===== config.mk =====
export PLATFORM = ihp-sg13g2
export DESIGN_NAME = mem_arbiter
export DESIGN_NICKNAME = d
export VERILOG_FILES = /design/src/rtl/mem_arb_pkg.sv /design/src/rtl/mem_arb_sel.sv /design/src/rtl/mem_arbiter.sv
export SDC_FILE = /design/constraint.sdc
export NUM_CORES = 1
export LEC_CHECK = 0
export ABC_AREA = 1
export BUFFER_PORTS_ARGS = -buffer_cell sg13g2_buf_4
export CORE_MARGIN = 22
export CORE_UTILIZATION = 54
export CTS_CLUSTER_DIAMETER = 60
export DETAILED_ROUTE_END_ITERATION = 8
export HOLD_SLACK_MARGIN = 0.03
export PLACE_DENSITY_LB_ADDON = 0.25
export SYNTH_ARGS = -nofsm -noshare
export SYNTH_HDL_FRONTEND = slang
export SYNTH_SLANG_ARGS = --single-unit

===== constraint.sdc =====
create_clock -name CLK -period 2.9 [get_ports CLK]
set_input_delay 0.58 -clock CLK [delete_from_list [all_inputs] [get_ports CLK]]
set_output_delay 0.58 -clock CLK [all_outputs]
set_load 0.02 [all_outputs]

===== src/rtl/mem_arb_pkg.sv =====
// Shared types and constants for the two-port burst memory arbiter.
package mem_arb_pkg;

   localparam int ADDR_W     = 7;
   localparam int DATA_W     = 32;
   localparam int LEN_W      = 4;
   localparam int WORD_BYTES = 4;

   typedef enum logic [1:0] {
      IDLE  = 2'd0,
      GRANT = 2'd1,
      BEAT  = 2'd2,
      DONE  = 2'd3
   } state_e;

   function automatic logic [ADDR_W-1:0] align_word(input logic [ADDR_W-1:0] a);
      return {a[ADDR_W-1:2], 2'b00};
   endfunction

   // Word-stride increment; the natural ADDR_W overflow gives the 0x7C -> 0x00 wrap.
   function automatic logic [ADDR_W-1:0] next_word(input logic [ADDR_W-1:0] a);
      return a + ADDR_W'(WORD_BYTES);
   endfunction

endpackage


===== src/rtl/mem_arb_sel.sv =====
// Combinational winner select between two requesters; ptr names the port that wins a tie.
module mem_arb_sel (
   input  logic [1:0] req,
   input  logic       ptr,
   output logic       valid,
   output logic       win
);

   always_comb begin
      valid = |req;
      win   = 1'b0;
      if (req == 2'b11) win = ptr;
      else if (req[1])  win = 1'b1;
   end

endmodule


===== src/rtl/mem_arbiter.sv =====
// Two-master burst arbiter/sequencer for a negedge-clocked 128-byte word memory.
// Define MEM_ARB_RR_EN for round-robin tie-breaking; otherwise port 0 has fixed priority.
module mem_arbiter
   import mem_arb_pkg::*;
(
   input  logic              CLK,
   input  logic              ARESETn,
   input  logic              m0_req,
   input  logic              m0_we,
   input  logic [ADDR_W-1:0] m0_addr,
   input  logic [LEN_W-1:0]  m0_len,
   input  logic [DATA_W-1:0] m0_wdata,
   output logic              m0_gnt,
   output logic              m0_wready,
   output logic              m0_rvalid,
   output logic [DATA_W-1:0] m0_rdata,
   output logic              m0_done,
   input  logic              m1_req,
   input  logic              m1_we,
   input  logic [ADDR_W-1:0] m1_addr,
   input  logic [LEN_W-1:0]  m1_len,
   input  logic [DATA_W-1:0] m1_wdata,
   output logic              m1_gnt,
   output logic              m1_wready,
   output logic              m1_rvalid,
   output logic [DATA_W-1:0] m1_rdata,
   output logic              m1_done,
   output logic              mem_cs,
   output logic              mem_we,
   output logic [ADDR_W-1:0] mem_waddr,
   output logic [ADDR_W-1:0] mem_raddr,
   output logic [DATA_W-1:0] mem_wdata,
   input  logic [DATA_W-1:0] mem_rdata,
   input  logic              mem_writefinish,
   output logic              wr_err
);

   state_e              state_q, state_d;
   logic                owner_q, owner_d;
   logic                we_q, we_d;
   logic [ADDR_W-1:0]   base_q, base_d;
   logic [LEN_W-1:0]    len_q, len_d;
   logic [LEN_W-1:0]    cnt_q, cnt_d;

   logic [1:0]          gnt_q, gnt_d;
   logic [1:0]          wready_q, wready_d;
   logic [1:0]          rvalid_q, rvalid_d;
   logic [1:0]          done_q, done_d;
   logic [DATA_W-1:0]   rdata_q [2];
   logic [DATA_W-1:0]   rdata_d [2];
   logic                mem_cs_q, mem_cs_d;
   logic                mem_we_q, mem_we_d;
   logic [ADDR_W-1:0]   mem_addr_q, mem_addr_d;
   logic [DATA_W-1:0]   mem_wdata_q, mem_wdata_d;
   logic                wr_err_q, wr_err_d;

   logic                sel_valid, sel_win, sel_ptr;

   mem_arb_sel u_sel (
      .req   ({m1_req, m0_req}),
      .ptr   (sel_ptr),
      .valid (sel_valid),
      .win   (sel_win)
   );

`ifdef MEM_ARB_RR_EN
   logic ptr_q, ptr_d;

   // The port just granted loses the next tie.
   always_comb begin
      ptr_d = ptr_q;
      if (state_q == IDLE && sel_valid) ptr_d = ~sel_win;
   end

   always_ff @(posedge CLK or negedge ARESETn) begin
      if (!ARESETn) ptr_q <= 1'b0;
      else          ptr_q <= ptr_d;
   end

   assign sel_ptr = ptr_q;
`else
   assign sel_ptr = 1'b0;
`endif

   // NOTE: state and registered outputs update with <= so every flop sees pre-edge values.
   always_ff @(posedge CLK or negedge ARESETn) begin
      if (!ARESETn) begin
         state_q     <= IDLE;
         owner_q     <= 1'b0;
         we_q        <= 1'b0;
         base_q      <= '0;
         len_q       <= '0;
         cnt_q       <= '0;
         gnt_q       <= '0;
         wready_q    <= '0;
         rvalid_q    <= '0;
         done_q      <= '0;
         rdata_q[0]  <= '0;
         rdata_q[1]  <= '0;
         mem_cs_q    <= 1'b0;
         mem_we_q    <= 1'b0;
         mem_addr_q  <= '0;
         mem_wdata_q <= '0;
         wr_err_q    <= 1'b0;
      end else begin
         state_q     <= state_d;
         owner_q     <= owner_d;
         we_q        <= we_d;
         base_q      <= base_d;
         len_q       <= len_d;
         cnt_q       <= cnt_d;
         gnt_q       <= gnt_d;
         wready_q    <= wready_d;
         rvalid_q    <= rvalid_d;
         done_q      <= done_d;
         rdata_q[0]  <= rdata_d[0];
         rdata_q[1]  <= rdata_d[1];
         mem_cs_q    <= mem_cs_d;
         mem_we_q    <= mem_we_d;
         mem_addr_q  <= mem_addr_d;
         mem_wdata_q <= mem_wdata_d;
         wr_err_q    <= wr_err_d;
      end
   end

   // NOTE: every variable gets a default before the case so no latch is inferred.
   always_comb begin
      state_d = state_q;
      owner_d = owner_q;
      we_d    = we_q;
      base_d  = base_q;
      len_d   = len_q;
      cnt_d   = cnt_q;
      case (state_q)
         IDLE: begin
            if (sel_valid) begin
               owner_d = sel_win;
               we_d    = sel_win ? m1_we : m0_we;
               base_d  = align_word(sel_win ? m1_addr : m0_addr);
               len_d   = sel_win ? m1_len : m0_len;
               cnt_d   = '0;
               state_d = GRANT;
            end
         end
         GRANT: state_d = BEAT;
         BEAT: begin
            if (cnt_q == len_q) state_d = DONE;
            else                cnt_d   = cnt_q + LEN_W'(1);
         end
         DONE:    state_d = IDLE;
         default: state_d = IDLE;
      endcase
   end

   // Outputs are computed for the cycle being entered, then registered.
   always_comb begin
      gnt_d       = '0;
      wready_d    = '0;
      rvalid_d    = '0;
      done_d      = '0;
      rdata_d     = rdata_q;
      mem_cs_d    = 1'b0;
      mem_we_d    = 1'b0;
      mem_addr_d  = mem_addr_q;
      mem_wdata_d = mem_wdata_q;
      wr_err_d    = wr_err_q;
      case (state_d)
         GRANT: begin
            gnt_d[owner_d]    = 1'b1;
            wready_d[owner_d] = we_d;
         end
         BEAT: begin
            gnt_d[owner_q]    = 1'b1;
            mem_cs_d          = 1'b1;
            mem_we_d          = we_q;
            mem_addr_d        = (state_q == GRANT) ? base_q : next_word(mem_addr_q);
            wready_d[owner_q] = we_q && (cnt_d < len_q);
            if (we_q) mem_wdata_d = owner_q ? m1_wdata : m0_wdata;
         end
         DONE: begin
            gnt_d[owner_q]  = 1'b1;
            done_d[owner_q] = 1'b1;
         end
         default: ;
      endcase
      // Read data appears one edge after the beat that addressed it.
      if (mem_cs_q && !mem_we_q) begin
         rvalid_d[owner_q] = 1'b1;
         rdata_d[owner_q]  = mem_rdata;
      end
      if (state_q == DONE && we_q && !mem_writefinish) wr_err_d = 1'b1;
   end

   assign m0_gnt    = gnt_q[0];
   assign m1_gnt    = gnt_q[1];
   assign m0_wready = wready_q[0];
   assign m1_wready = wready_q[1];
   assign m0_rvalid = rvalid_q[0];
   assign m1_rvalid = rvalid_q[1];
   assign m0_done   = done_q[0];
   assign m1_done   = done_q[1];
   assign m0_rdata  = rdata_q[0];
   assign m1_rdata  = rdata_q[1];
   assign mem_cs    = mem_cs_q;
   assign mem_we    = mem_we_q;
   assign mem_waddr = mem_addr_q;
   assign mem_raddr = mem_addr_q;
   assign mem_wdata = mem_wdata_q;
   assign wr_err    = wr_err_q;

endmodule


==> summary.md, run 1 <==
| Metric | Value |
|---|---|
| Commonest cells in the netlist | `dfrbpq_1 (129), o21ai_1 (104), nand2_1 (93)` |
| Vias | `5469` |
| Failing checks | `max-fanout violations` |
| Worst Skew | `0.0115 ns` |
| Final setup fails | `0` |
| Nets@finish | `1050` |
| Antenna violations before repair | `0` |
| Final instance area | `15500 um2` |
| Slowest Stage Delay on Critical Path | `0.24 ns` |
| CP endpoint kind | `register` |
| Pre-CTS setup slack | `1.11 ns` |
| Metal2 Usage GRT | `0.311` |
| Leakage | `378 nW` |
| Hold crit path type | `reg2reg` |
| Synthesized flop and latch total | `129` |
| Post_cts resized | `0` |
| Most frequent CP cell | `nor2_2` |
| Fmax | `561 MHz` |
| CP cell instances | `xor2_1, nor2_2, nand2_2, nand2_2, inv_2, nor2_2, nor2_2, buf_1, buf_1, buf_1, nor2_2, a21oi_1` |
| Drt total wl | `28600 um` |
| Metal3 usage | `0.159` |
| Post-route setup TNS | `0 ns` |
| Final Cycle Share | `0.615` |
| Hold bufs inserted after CTS | `0` |
| Count leader, synth | `dfrbpq_1` |
| Status | `complete, but fails checks` |
| Primary FF master, synth | `dfrbpq_1` |
| Fillers | `680` |
| Clock power frac | `0.250` |
| Total GRT Usage | `0.114` |
| Initial DRC Count | `323` |
| DRC viols | `0` |
| Maximum buffer depth of the clock tree | `3` |
| Die X | `183 um` |
| Initial core utilization | `0.553` |
| Library cells used by synthesis | `26` |
| Htree depth | `5` |
| Routed vias/inst | `5.92` |
| Rows | `36` |
| Postcts setup bufs | `0` |
| Worst slew pin tran | `0.244 ns` |
| Final Critical Period | `1.78 ns` |
| Required time worst endpoint | `3.14 ns` |
| Relative slew slack | `0.903` |
| Post-DR wirelength/cell | `30.9 um` |
| Sw Ratio | `0.297` |
| RSZ-0062 raised after global routing | `false` |
| Slowest cell on crit path | `dfrbpq_1` |
| Largest net degree at the start of global routing | `17` |
| Worst setup margin | `1.12 ns` |
| NetSw | `2.73 mW` |
| Max VDD drop | `14.1 mV` |
| Reg area | `6320 um2` |
| Clock Pin Slew Worst Setup and Hold Paths | `0.02 ns` |
| Die area | `33500 um2` |
| Synthesized cell area | `10400 um2` |
| # IOs | `246` |
| Share of cells above drive strength 1 | `0.347` |
| Total power | `9.18 mW` |
| Clk root buf | `buf_8` |
| Clk Latency, worst-skew pair | `0.36 ns` |
| Worst Path Arrival | `2.02 ns` |
| HPWL reported at the end of detailed placement | `21400 um` |
| Max-fanout violation count | `1` |
| Power Density | `594 nW/um2` |
| CORE AREA | `18900 um2` |
| Area grow syn2layout | `48.1%` |
| Global routing Metal4 resource utilization | `0.00364` |
| Syn avg cell area | `17.1 um2` |
| Dpl cell area | `13900 um2` |
| CTS buffer count | `49` |
| GR peak layer | `Metal2` |
| Mapped Cells | `611` |
| Dominant cell type by area after synthesis | `dfrbpq_1` |
| YS warnings | `1` |
| Congestion Overflow GR | `0` |
| Internal | `6.46 mW` |
| Top post-synthesis cells by area | `dfrbpq_1 (61%), o21ai_1 (9.0%), nand2_1 (6.5%)` |
| DRT Pass-1 Iters | `4` |
| Sequential share of the synthesized area | `0.606` |
| Final Max Tran Viols | `0` |
| Crit Path Max Fanout | `8` |
| Max-Cap Viols | `0` |
| CP Launch Type | `register` |
| Area of the multi-input gates | `3350 um2` |
| Share of power burned in registers | `0.427` |
| Placer Congestion | `0.613` |
| Gate power share | `0.323` |
| Global-route wire length before repair | `41900 um` |
| Tap cells | `0` |
| Number of global-route vias before repair | `5413` |
| Routed Antenna Nets | `0` |
| Hold Fails Final Rpt | `0` |
| Crit Path Class | `reg2reg` |
| Die H | `183 um` |
| # port buffers | `237` |
| CTS tree | `built` |
| Antenna diodes | `0` |
| Yosys top cell area share | `0.606` |
| CTS sink count | `129` |
## layout make-up
| class | instances | share of cell area |
|---|---|---|
| Clock inverter | 1 | 0.000352 |
| Sequential cell | 129 | 0.409 |
| Clock buffer | 49 | 0.0973 |
| Tie cell | 4 | 0.00188 |
| Timing Repair Buffer | 301 | 0.253 |
| Inverter | 62 | 0.0222 |
| Multi-Input combinational cell | 378 | 0.217 |
## placed cells by master (no fill, tap or decap), types with 3 or more instances in the layout
master	n
buf_8	33
nand2_1	93
dfrbpq_1	129
nor2b_1	4
nand2_2	6
nand2b_1	34
buf_16	16
o21ai_1	104
xor2_1	4
buf_1	64
inv_1	60
a22oi_1	8
a21o_1	3
nor2_2	26
tielo	4
buf_4	237
nor3_1	3
inv_2	3
a21oi_1	50
nor2_1	26
nand3_1	10
## through the flow
stage               utilization  hold WS [ns]  cells
finish                    0.819         0.287    924
global route              0.819         0.306    924
detailed placement        0.739         0.284    874
CTS                       0.819         0.290    924
global placement          0.739         0.280    874
floorplan                     -         0.257    614
## logic make-up after synthesis
kind of cell / count (synthesis) / share of synthesized area
xor+xnor: 5 / 0.00696
other cells: 1 / 0.000696
buf+inv: 103 / 0.0727
simple gates: 205 / 0.164
flops: 129 / 0.606
compound gates: 167 / 0.149
mux: 1 / 0.00174
## flip-flops by register name, indices dropped and copies added (netlist names), 2 cells and up
register / count
m1_rdata: 32
base_q: 5
done_q: 2
rvalid_q: 2
state_q: 2
mem_raddr: 5
mem_wdata: 32
gnt_q: 2
wready_q: 2
m0_rdata: 32
len_q: 4
cnt_q: 4
## power by group through the flow
stage	combinational (mW)	clock, mW	sequential (mW)
finish	2.97	2.30	3.92
detailed placement	2.89	0	3.91
global placement	2.81	0	3.89
floorplan	1.23	0	4.22
global route	3.20	2.39	3.98
CTS	2.97	2.31	3.92
## critical path: cells and delay by family, from the launching register on
family                 cells  cell delay, ns
AND/OR/NAND/NOR            6            0.52
AO/OA/AOI/OAI              1            0.07
flip-flops                 1            0.24
buffers and inverters      4            0.67
XOR/XNOR                   1            0.16
## final timing paths
kind                           from            end  slack (ns)  cells after the start
max                        cnt_q[0]  mem_wdata[14]        1.12                     12
min                          wr_err         wr_err        0.29                      2
max reg2reg                cnt_q[0]  mem_wdata[14]        1.12                     12
min reg2reg                  wr_err         wr_err        0.29                      2
max in group asynchronous   ARESETn   m0_rdata[12]        1.64                      4
min in group asynchronous   ARESETn       cnt_q[1]        0.43                      1
## routing by layer
metal	part of all wire	wire [um]
Metal5	0.00070	20
Metal3	0.40	11400
Metal2	0.56	15900
Metal4	0.043	1230
Note: power is estimated with default switching activity, not from simulation.
==> run 2: changes to the inputs <==
--- a/config.mk
+++ b/config.mk
@@ -5,10 +5,10 @@
 export SDC_FILE = /design/constraint.sdc
 export NUM_CORES = 1
 export LEC_CHECK = 0
-export ABC_AREA = 1
+export ABC_AREA = 0
 export BUFFER_PORTS_ARGS = -buffer_cell sg13g2_buf_4
 export CORE_MARGIN = 22
-export CORE_UTILIZATION = 54
+export CORE_UTILIZATION = 45
 export CTS_CLUSTER_DIAMETER = 60
 export DETAILED_ROUTE_END_ITERATION = 8
 export HOLD_SLACK_MARGIN = 0.03
==> constraint.sdc (replaced) <==
create_clock -name CLK -period 1.47 [get_ports CLK]
set_input_delay 0.294 -clock CLK [delete_from_list [all_inputs] [get_ports CLK]]
set_output_delay 0.294 -clock CLK [all_outputs]
set_load 0.02 [all_outputs]
==> run 2 against run 1 <==
Compared with the run above: the run still ends with max-fanout violations unresolved; worst hold slack lost 0.17 ns; critical path depth down 4; utilization shrank 14 points; die area increased by 17%; largest cell class unchanged.
==> summary.md, run 2 <==
| Metric | Value |
|---|---|
| Count leader, synth | `dfrbpq_1` |
| Final Critical Period | `1.35 ns (-0.434 ns)` |
| Power Density | `1180 nW/um2 (+99%)` |
| Initial core utilization | `0.460 (-0.0931)` |
| Leakage | `628 nW (+66%)` |
| Antenna diodes | `0 (unchanged)` |
| CP top delay family | `compound AO/OA/AOI/OAI gates` |
| CP cell instances | `xnor2_1, nand4_1, buf_2, mux2_1, a221oi_1, nand3b_1, o21ai_1, o21ai_1` |
| Worst r2r path cells | `8 (-4)` |
| Initial DRC Count | `230 (-29%)` |
| Total GRT Usage | `0.0914 (-0.0222)` |
| Primary FF master, synth | `dfrbpq_1` |
| Max-fanout violation count | `1 (unchanged)` |
| Top post-synthesis cells by area | `dfrbpq_1 (59%), mux2_1 (12%), a21oi_1 (4.7%)` |
| Sequential share of the synthesized area | `0.590 (-0.0155)` |
| Worst slew pin tran | `0.341 ns (+0.0971 ns)` |
| Yosys top cell area share | `0.590 (-0.0155)` |
| Setup crit end | `wready_q[0]` |
| Metal3 WL post-DR | `12300 um (+8.1%)` |
| Synthesized flop and latch total | `129 (unchanged)` |
| Die area | `39300 um2 (+17%)` |
| Worst Skew | `0.00849 ns (-0.00305 ns)` |
| Final setup fails | `0 (unchanged)` |
| Slowest Stage Delay on Critical Path | `0.20 ns (-0.04 ns)` |
| Final Max Tran Viols | `0 (unchanged)` |
| Congestion Overflow GR | `0 (unchanged)` |
| CORE AREA | `23300 um2 (+23%)` |
| Crit Path Max Fanout | `6 (-2)` |
| Die X | `198 um (+8.3%)` |
| Placer Congestion | `0.622 (+1.4%)` |
| Vias | `4870 (-11%)` |
| Clk root buf | `buf_8` |
| Utilization after layout | `0.677 (-0.142)` |
| Routed vias/inst | `5.67 (-4.2%)` |
| RR Endpoint | `wready_q[0]` |
| Most common cell after layout, fill and taps aside | `buf_4` |
| Required time worst endpoint | `1.71 ns (-1.43 ns)` |
| Worst path depth | `8 (-4)` |
| RSZ-0062 raised after global routing | `true` |
| Clk Latency, worst-skew pair | `0.37 ns (about the same)` |
| Area grow syn2layout | `47.3%` |
| Status | `complete, but fails checks` |
| CTS tree | `built` |
| Share of cells above drive strength 1 | `0.361 (+0.0135)` |
| Reg2reg start | `cnt_q[1]` |
| Most frequent cells in the layout | `buf_4 (238), dfrbpq_1 (122), mux2_1 (70)` |
| Clock Pin Slew Worst Setup and Hold Paths | `0.02 ns (about the same)` |
| YS warnings | `1 (unchanged)` |
| Fmax | `741 MHz (+32%)` |
| Number of global-route vias before repair | `5245 (-3.1%)` |
| Mapped Cells | `533 (-13%)` |
| Most frequent CP cell | `o21ai_1` |
| Nets@finish | `985 (-6.2%)` |
| Crit Path Class | `reg2reg` |
| CP startpoint | `cnt_q[1]` |
| DRC viols | `0 (unchanged)` |
| Metal4 Wirelength | `278 um (-77%)` |
| Synthesized cell area | `10700 um2 (+2.6%)` |
| HPWL reported at the end of detailed placement | `21300 um (-0.47%)` |
| Cell count after placement | `806 (-7.8%)` |
| Largest net degree at the start of global routing | `17 (unchanged)` |
| Post-route setup TNS | `0 ns (unchanged)` |
| CP Launch Type | `register` |
| Worst Path Arrival | `1.59 ns (-0.43 ns)` |
| Commonest cells in the netlist | `dfrbpq_1 (129), mux2_1 (70), a21oi_1 (56)` |
| Max VDD drop | `15.4 mV (+9.2%)` |
| Maximum buffer depth of the clock tree | `3 (unchanged)` |
| Final Cycle Share | `0.918 (+0.303)` |
| Slowest cell on crit path | `nand4_1` |
| Worst setup margin | `0.120 ns (-0.996 ns)` |
| Metal2 WL | `14200 um (-11%)` |
| Drt total wl | `26800 um (-6.2%)` |
| Buf/Inv on CP | `1 (-3)` |
| Hold crit path type | `in2reg` |
| # port buffers | `237 (unchanged)` |
| DR top layer | `Metal4` |
| Htree depth | `5 (unchanged)` |
| Final non-filler cell total | `859 (-7.0%)` |
| Routed Antenna Nets | `0 (unchanged)` |
| Global-route wire length before repair | `40000 um (-4.6%)` |
| DRT Pass-1 Iters | `4 (unchanged)` |
| Post-DR wirelength/cell | `31.2 um (+0.89%)` |
| Max-Cap Viols | `0 (unchanged)` |
| Library cells used by synthesis | `30 (+15%)` |
| Syn avg cell area | `20.1 um2 (+18%)` |
| CP endpoint kind | `register` |
| Relative slew slack | `0.864 (-0.0387)` |
| Rows | `40 (+11%)` |
| Tap cells | `0 (unchanged)` |
| Pre-CTS setup slack | `0.0574 ns (-1.05 ns)` |
| CTS buffer count | `49 (unchanged)` |
| Hold bufs inserted after CTS | `0 (unchanged)` |
| Hold Crit Start | `m0_we` |
| CTS sink count | `129 (unchanged)` |
| Antenna violations before repair | `0 (unchanged)` |
| Dominant cell type by area after synthesis | `dfrbpq_1` |
| Die H | `198 um (+8.3%)` |
| Reg2reg setup slack | `0.12 ns (-1.00 ns)` |
| # IOs | `246 (unchanged)` |
| Hold Fails Final Rpt | `0 (unchanged)` |
| Failing checks | `max-fanout violations` |
-- run 2: cell types whose count changed after synthesis, moves of 26 or more --
cell      previous run  this run
nor2_2              26         0
mux2_1               1        70
o21ai_1            104        47
inv_1               59         9
nand2b_1            34         8
and2_1               1        37
nand2_1             93        52
-- run 2: cells by family after synthesis --
group                     after synthesis  share of synthesized area
muxes                                  70                      0.119
xor gates and xnor gates                7                    0.00949
DFF                                   129                      0.590
and+or+nand+nor                       156                      0.123
buffers and inverters                  57                     0.0600
other                                   1                   0.000678
AOI/OAI and AO/OA                     113                     0.0983
-- run 2: timing repair --
item	in CTS	in global routing
endpoints found under the setup margin	0	20
hold endpoints to repair	0	0
resized for setup	0	12
setup buffers	0	4
-- run 2: worst min path at each step --
stage,end,cells past startpoint
5_1_grt,m0_rdata[29],2
3_3_place_gp,mem_wdata[20],2
2_1_floorplan,len_q[0],2
6_report,wready_q[0],3
3_5_place_dp,mem_wdata[31],2
4_1_cts,m0_rdata[27],2
-- run 2: area by class of cell --
class / count / area [um2]
fill: 1061 / 7520
multi-input combinational: 346 / 3740
tie: 4 / 29.0
clock buffer: 49 / 1500
inverter: 9 / 49.0
timing repair buffer: 321 / 4110
clock inverter: 1 / 5.44
sequential: 129 / 6330
-- run 2: worst reg2reg max path, stage delays in order (launching register included) --
cell and delay [ns]:
dfrbpq_2 0.18, xnor2_1 0.09, nand4_1 0.20, buf_2 0.16
mux2_1 0.14, a221oi_1 0.07, nand3b_1 0.12, o21ai_1 0.16
o21ai_1 0.10
-- run 2: per-stage QoR --
step	total power [mW]	cell area, um2	hold slack, ns
finish	18.7	15800	0.116
global route	19.5	15800	0.0876
CTS	18.8	15700	0.0886
detailed placement	14.2	14200	0.278
global placement	14.0	14200	0.273
floorplan	11.4	10700	0.279
-- run 2: report_power, final --
| group | internal, mW | switching (mW) | total (mW) |
|---|---|---|---|
| Combinational | 3.20 | 3.19 | 6.39 |
| Sequential | 7.14 | 0.653 | 7.79 |
| Clock | 3.22 | 1.27 | 4.49 |
| Total | 13.6 | 5.11 | 18.7 |
-- run 2: routing by layer --
layer   vias up  track usage
Metal3       52        0.148
Metal2     2255        0.227
Metal1     2563            -
Metal4        0            0
Metal5        -            0
==> run 3: changes to the inputs <==
--- a/config.mk
+++ b/config.mk
@@ -8,7 +8,7 @@
 export ABC_AREA = 0
 export BUFFER_PORTS_ARGS = -buffer_cell sg13g2_buf_4
 export CORE_MARGIN = 22
-export CORE_UTILIZATION = 45
+export CORE_UTILIZATION = 50
 export CTS_CLUSTER_DIAMETER = 60
 export DETAILED_ROUTE_END_ITERATION = 8
 export HOLD_SLACK_MARGIN = 0.03
==> constraint.sdc (replaced) <==
create_clock -name CLK -period 1.4 [get_ports CLK]
set_input_delay 0.28 -clock CLK [delete_from_list [all_inputs] [get_ports CLK]]
set_output_delay 0.28 -clock CLK [all_outputs]
set_load 0.02 [all_outputs]
==> run 3 against run 2 <==
Compared with the run above: the run still ends with max-fanout violations unresolved; cell area is 1.3% higher; critical endpoint is now wready_q[1]; largest power group unchanged; maximum frequency shrank 0.98%; utilization grew 8.5 points; count of clock-buffer cells in the layout did not move; setup slack lost 0.083 ns; first-iteration DRC count grew 17%; sequential power is 5.3% higher; register-to-register slack got worse by 0.08 ns; largest cell class unchanged; final cell count increased by 0.58%; combinational power is 11% higher.
==> summary.md, run 3 (synthesized netlist as in run 2, its figures left out) <==
| Metric | Value |
|---|---|
| Initial DRC Count | `268 (+17%)` |
| Final non-filler cell total | `864 (+0.58%)` |
| Clk Latency, worst-skew pair | `0.37 ns (about the same)` |
| GR peak layer | `Metal2` |
| Maximum buffer depth of the clock tree | `3 (unchanged)` |
| Area grow syn2layout | `49.2%` |
| Crit Path Max Fanout | `4 (-2)` |
| Total GRT Usage | `0.0999 (+0.00849)` |
| RSZ-0062 raised after global routing | `true` |
| Max-Cap Viols | `0 (unchanged)` |
| Max VDD drop | `26.2 mV (+69%)` |
| Worst slew pin tran | `0.313 ns (-0.0288 ns)` |
| Leakage | `486 nW (-23%)` |
| Post-route setup TNS | `0 ns (unchanged)` |
| Hold Fails Final Rpt | `0 (unchanged)` |
| CORE AREA | `21000 um2 (-10%)` |
| CTS tree | `built` |
| CTS buffer count | `49 (unchanged)` |
| Most frequent cells in the layout | `buf_4 (238), dfrbpq_1 (126), mux2_1 (70)` |
| Metal2 Usage GRT | `0.247 (+0.0206)` |
| Hold crit path type | `in2reg` |
| Fmax | `734 MHz (-0.98%)` |
| Metal3 usage | `0.162 (+0.0138)` |
| Utilization after layout | `0.762 (+0.0852)` |
| Final Max Tran Viols | `0 (unchanged)` |
| Largest net degree at the start of global routing | `17 (unchanged)` |
| DRC viols | `0 (unchanged)` |
| Global routing Metal4 resource utilization | `0 (unchanged)` |
| # IOs | `246 (unchanged)` |
| Worst Skew | `0.0137 ns (+0.00520 ns)` |
| Final setup fails | `0 (unchanged)` |
| Tap cells | `0 (unchanged)` |
| Antenna violations before repair | `0 (unchanged)` |
| Final Cycle Share | `0.974 (+0.0555)` |
| Routed vias/inst | `5.83 (+2.8%)` |
| Die H | `190 um (-4.0%)` |
| Crit Path Class | `reg2reg` |
| Number of global-route vias before repair | `5242 (-0.057%)` |
| Nets@finish | `990 (+0.51%)` |
| Routed Antenna Nets | `0 (unchanged)` |
| Die area | `36200 um2 (-7.8%)` |
| HPWL reported at the end of detailed placement | `21300 um (+0.13%)` |
| Die X | `190 um (-4.0%)` |
| CP endpoint kind | `register` |
| Power Density | `1250 nW/um2 (+5.9%)` |
| WHS | `0.0974 ns (-0.0184 ns)` |
| CP Launch Type | `register` |
| Antenna diodes | `0 (unchanged)` |
| Final Critical Period | `1.36 ns (+0.0134 ns)` |
| CTS sink count | `129 (unchanged)` |
| Relative slew slack | `0.875 (+0.0115)` |
| Rows | `38 (-5.0%)` |
| Congestion Overflow GR | `0 (unchanged)` |
| Initial core utilization | `0.511 (+0.0512)` |
| Post-DR wirelength/cell | `31.7 um (+1.5%)` |
| Clk root buf | `buf_8` |
| Status | `complete, but fails checks` |
| Drt total wl | `27400 um (+2.1%)` |
| Placer Congestion | `0.623 (+0.26%)` |
| Cell count after placement | `806 (unchanged)` |
| Failing checks | `max-fanout violations` |
| Clock Pin Slew Worst Setup and Hold Paths | `0.03 ns (about the same)` |
| Required time worst endpoint | `1.64 ns (-0.07 ns)` |
| # port buffers | `237 (unchanged)` |
| Worst Path Arrival | `1.60 ns (about the same)` |
| Vias | `5034 (+3.4%)` |
| Global-route wire length before repair | `39900 um (-0.23%)` |
| Htree depth | `5 (unchanged)` |
| Share of cells above drive strength 1 | `0.368 (+0.00717)` |
| Max-fanout violation count | `1 (unchanged)` |
| DRT Pass-1 Iters | `6 (+2)` |
| Most common cell after layout, fill and taps aside | `buf_4` |
run 3: cell count changes in the layout (fill, tap and decap cells not counted), sizes merged:
| cell | before | now |
|---|---|---|
| buf | 370 | 375 |
run 3: report_power, final:
part	switching, mW	internal (mW)
registers	0.705	7.49
clock network	1.35	3.38
logic	3.43	3.66
run 3: layer usage:
layer   wire [um]  part of all wire
Metal4        548             0.020
Metal3      12500              0.46
Metal5          0                 0
Metal2      14400              0.52
run 3: layout make-up:
type,instances,area (um2)
sequential,129,6330
fill,819,4980
timing repair buffer,326,4310
multi-input combinational,346,3750
clock buffer,49,1500
inverter,9,49.0
tie,4,29.0
clock inverter,1,5.44
run 3: repair_timing:
| action | 4_1_cts | 5_1_grt |
|---|---|---|
| setup endpoints to repair | 2 | 23 |
| setup buffers | 4 | 4 |
| gates cloned | 0 | 0 |
| gates resized for setup | 1 | 18 |
| pin swaps | 3 | 7 |
| hold endpoints to repair | 0 | 0 |
| hold buffers | 0 | 0 |
run 3: worst max-delay path, stage by stage (launching register included):
cell	delay [ns]
dfrbpq_1	0.20
xnor2_1	0.10
nand4_1	0.16
buf_1	0.12
and2_1	0.09
buf_2	0.09
nand3b_1	0.12
and4_1	0.11
o21ai_1	0.16
o21ai_1	0.08
run 3: worst paths after layout:
check | from | endpoint | slack (ns) | cells past startpoint
worst max register to register | len_q[2] | wready_q[1] | 0.04 | 9
worst min register to register | mem_wdata[2] | mem_wdata[2] | 0.28 | 2
worst max-delay path | len_q[2] | wready_q[1] | 0.04 | 9
min in group asynchronous | ARESETn | m0_rdata[31] | 0.25 | 2
max in group asynchronous | ARESETn | len_q[3] | 0.81 | 3
worst min-delay path | m1_we | wready_q[1] | 0.1 | 3
run 3: through the flow:
step                      worst slack, ns  power (mW)  area (um2)
after global placement             0.0724        14.9       14300
after CTS                         0.00474        19.9       15900
after floorplan                     0.150        12.0       10700
final                              0.0369        20.0       16000
after detailed placement           0.0513        15.1       14300
after global routing              -0.0713        20.9       16000
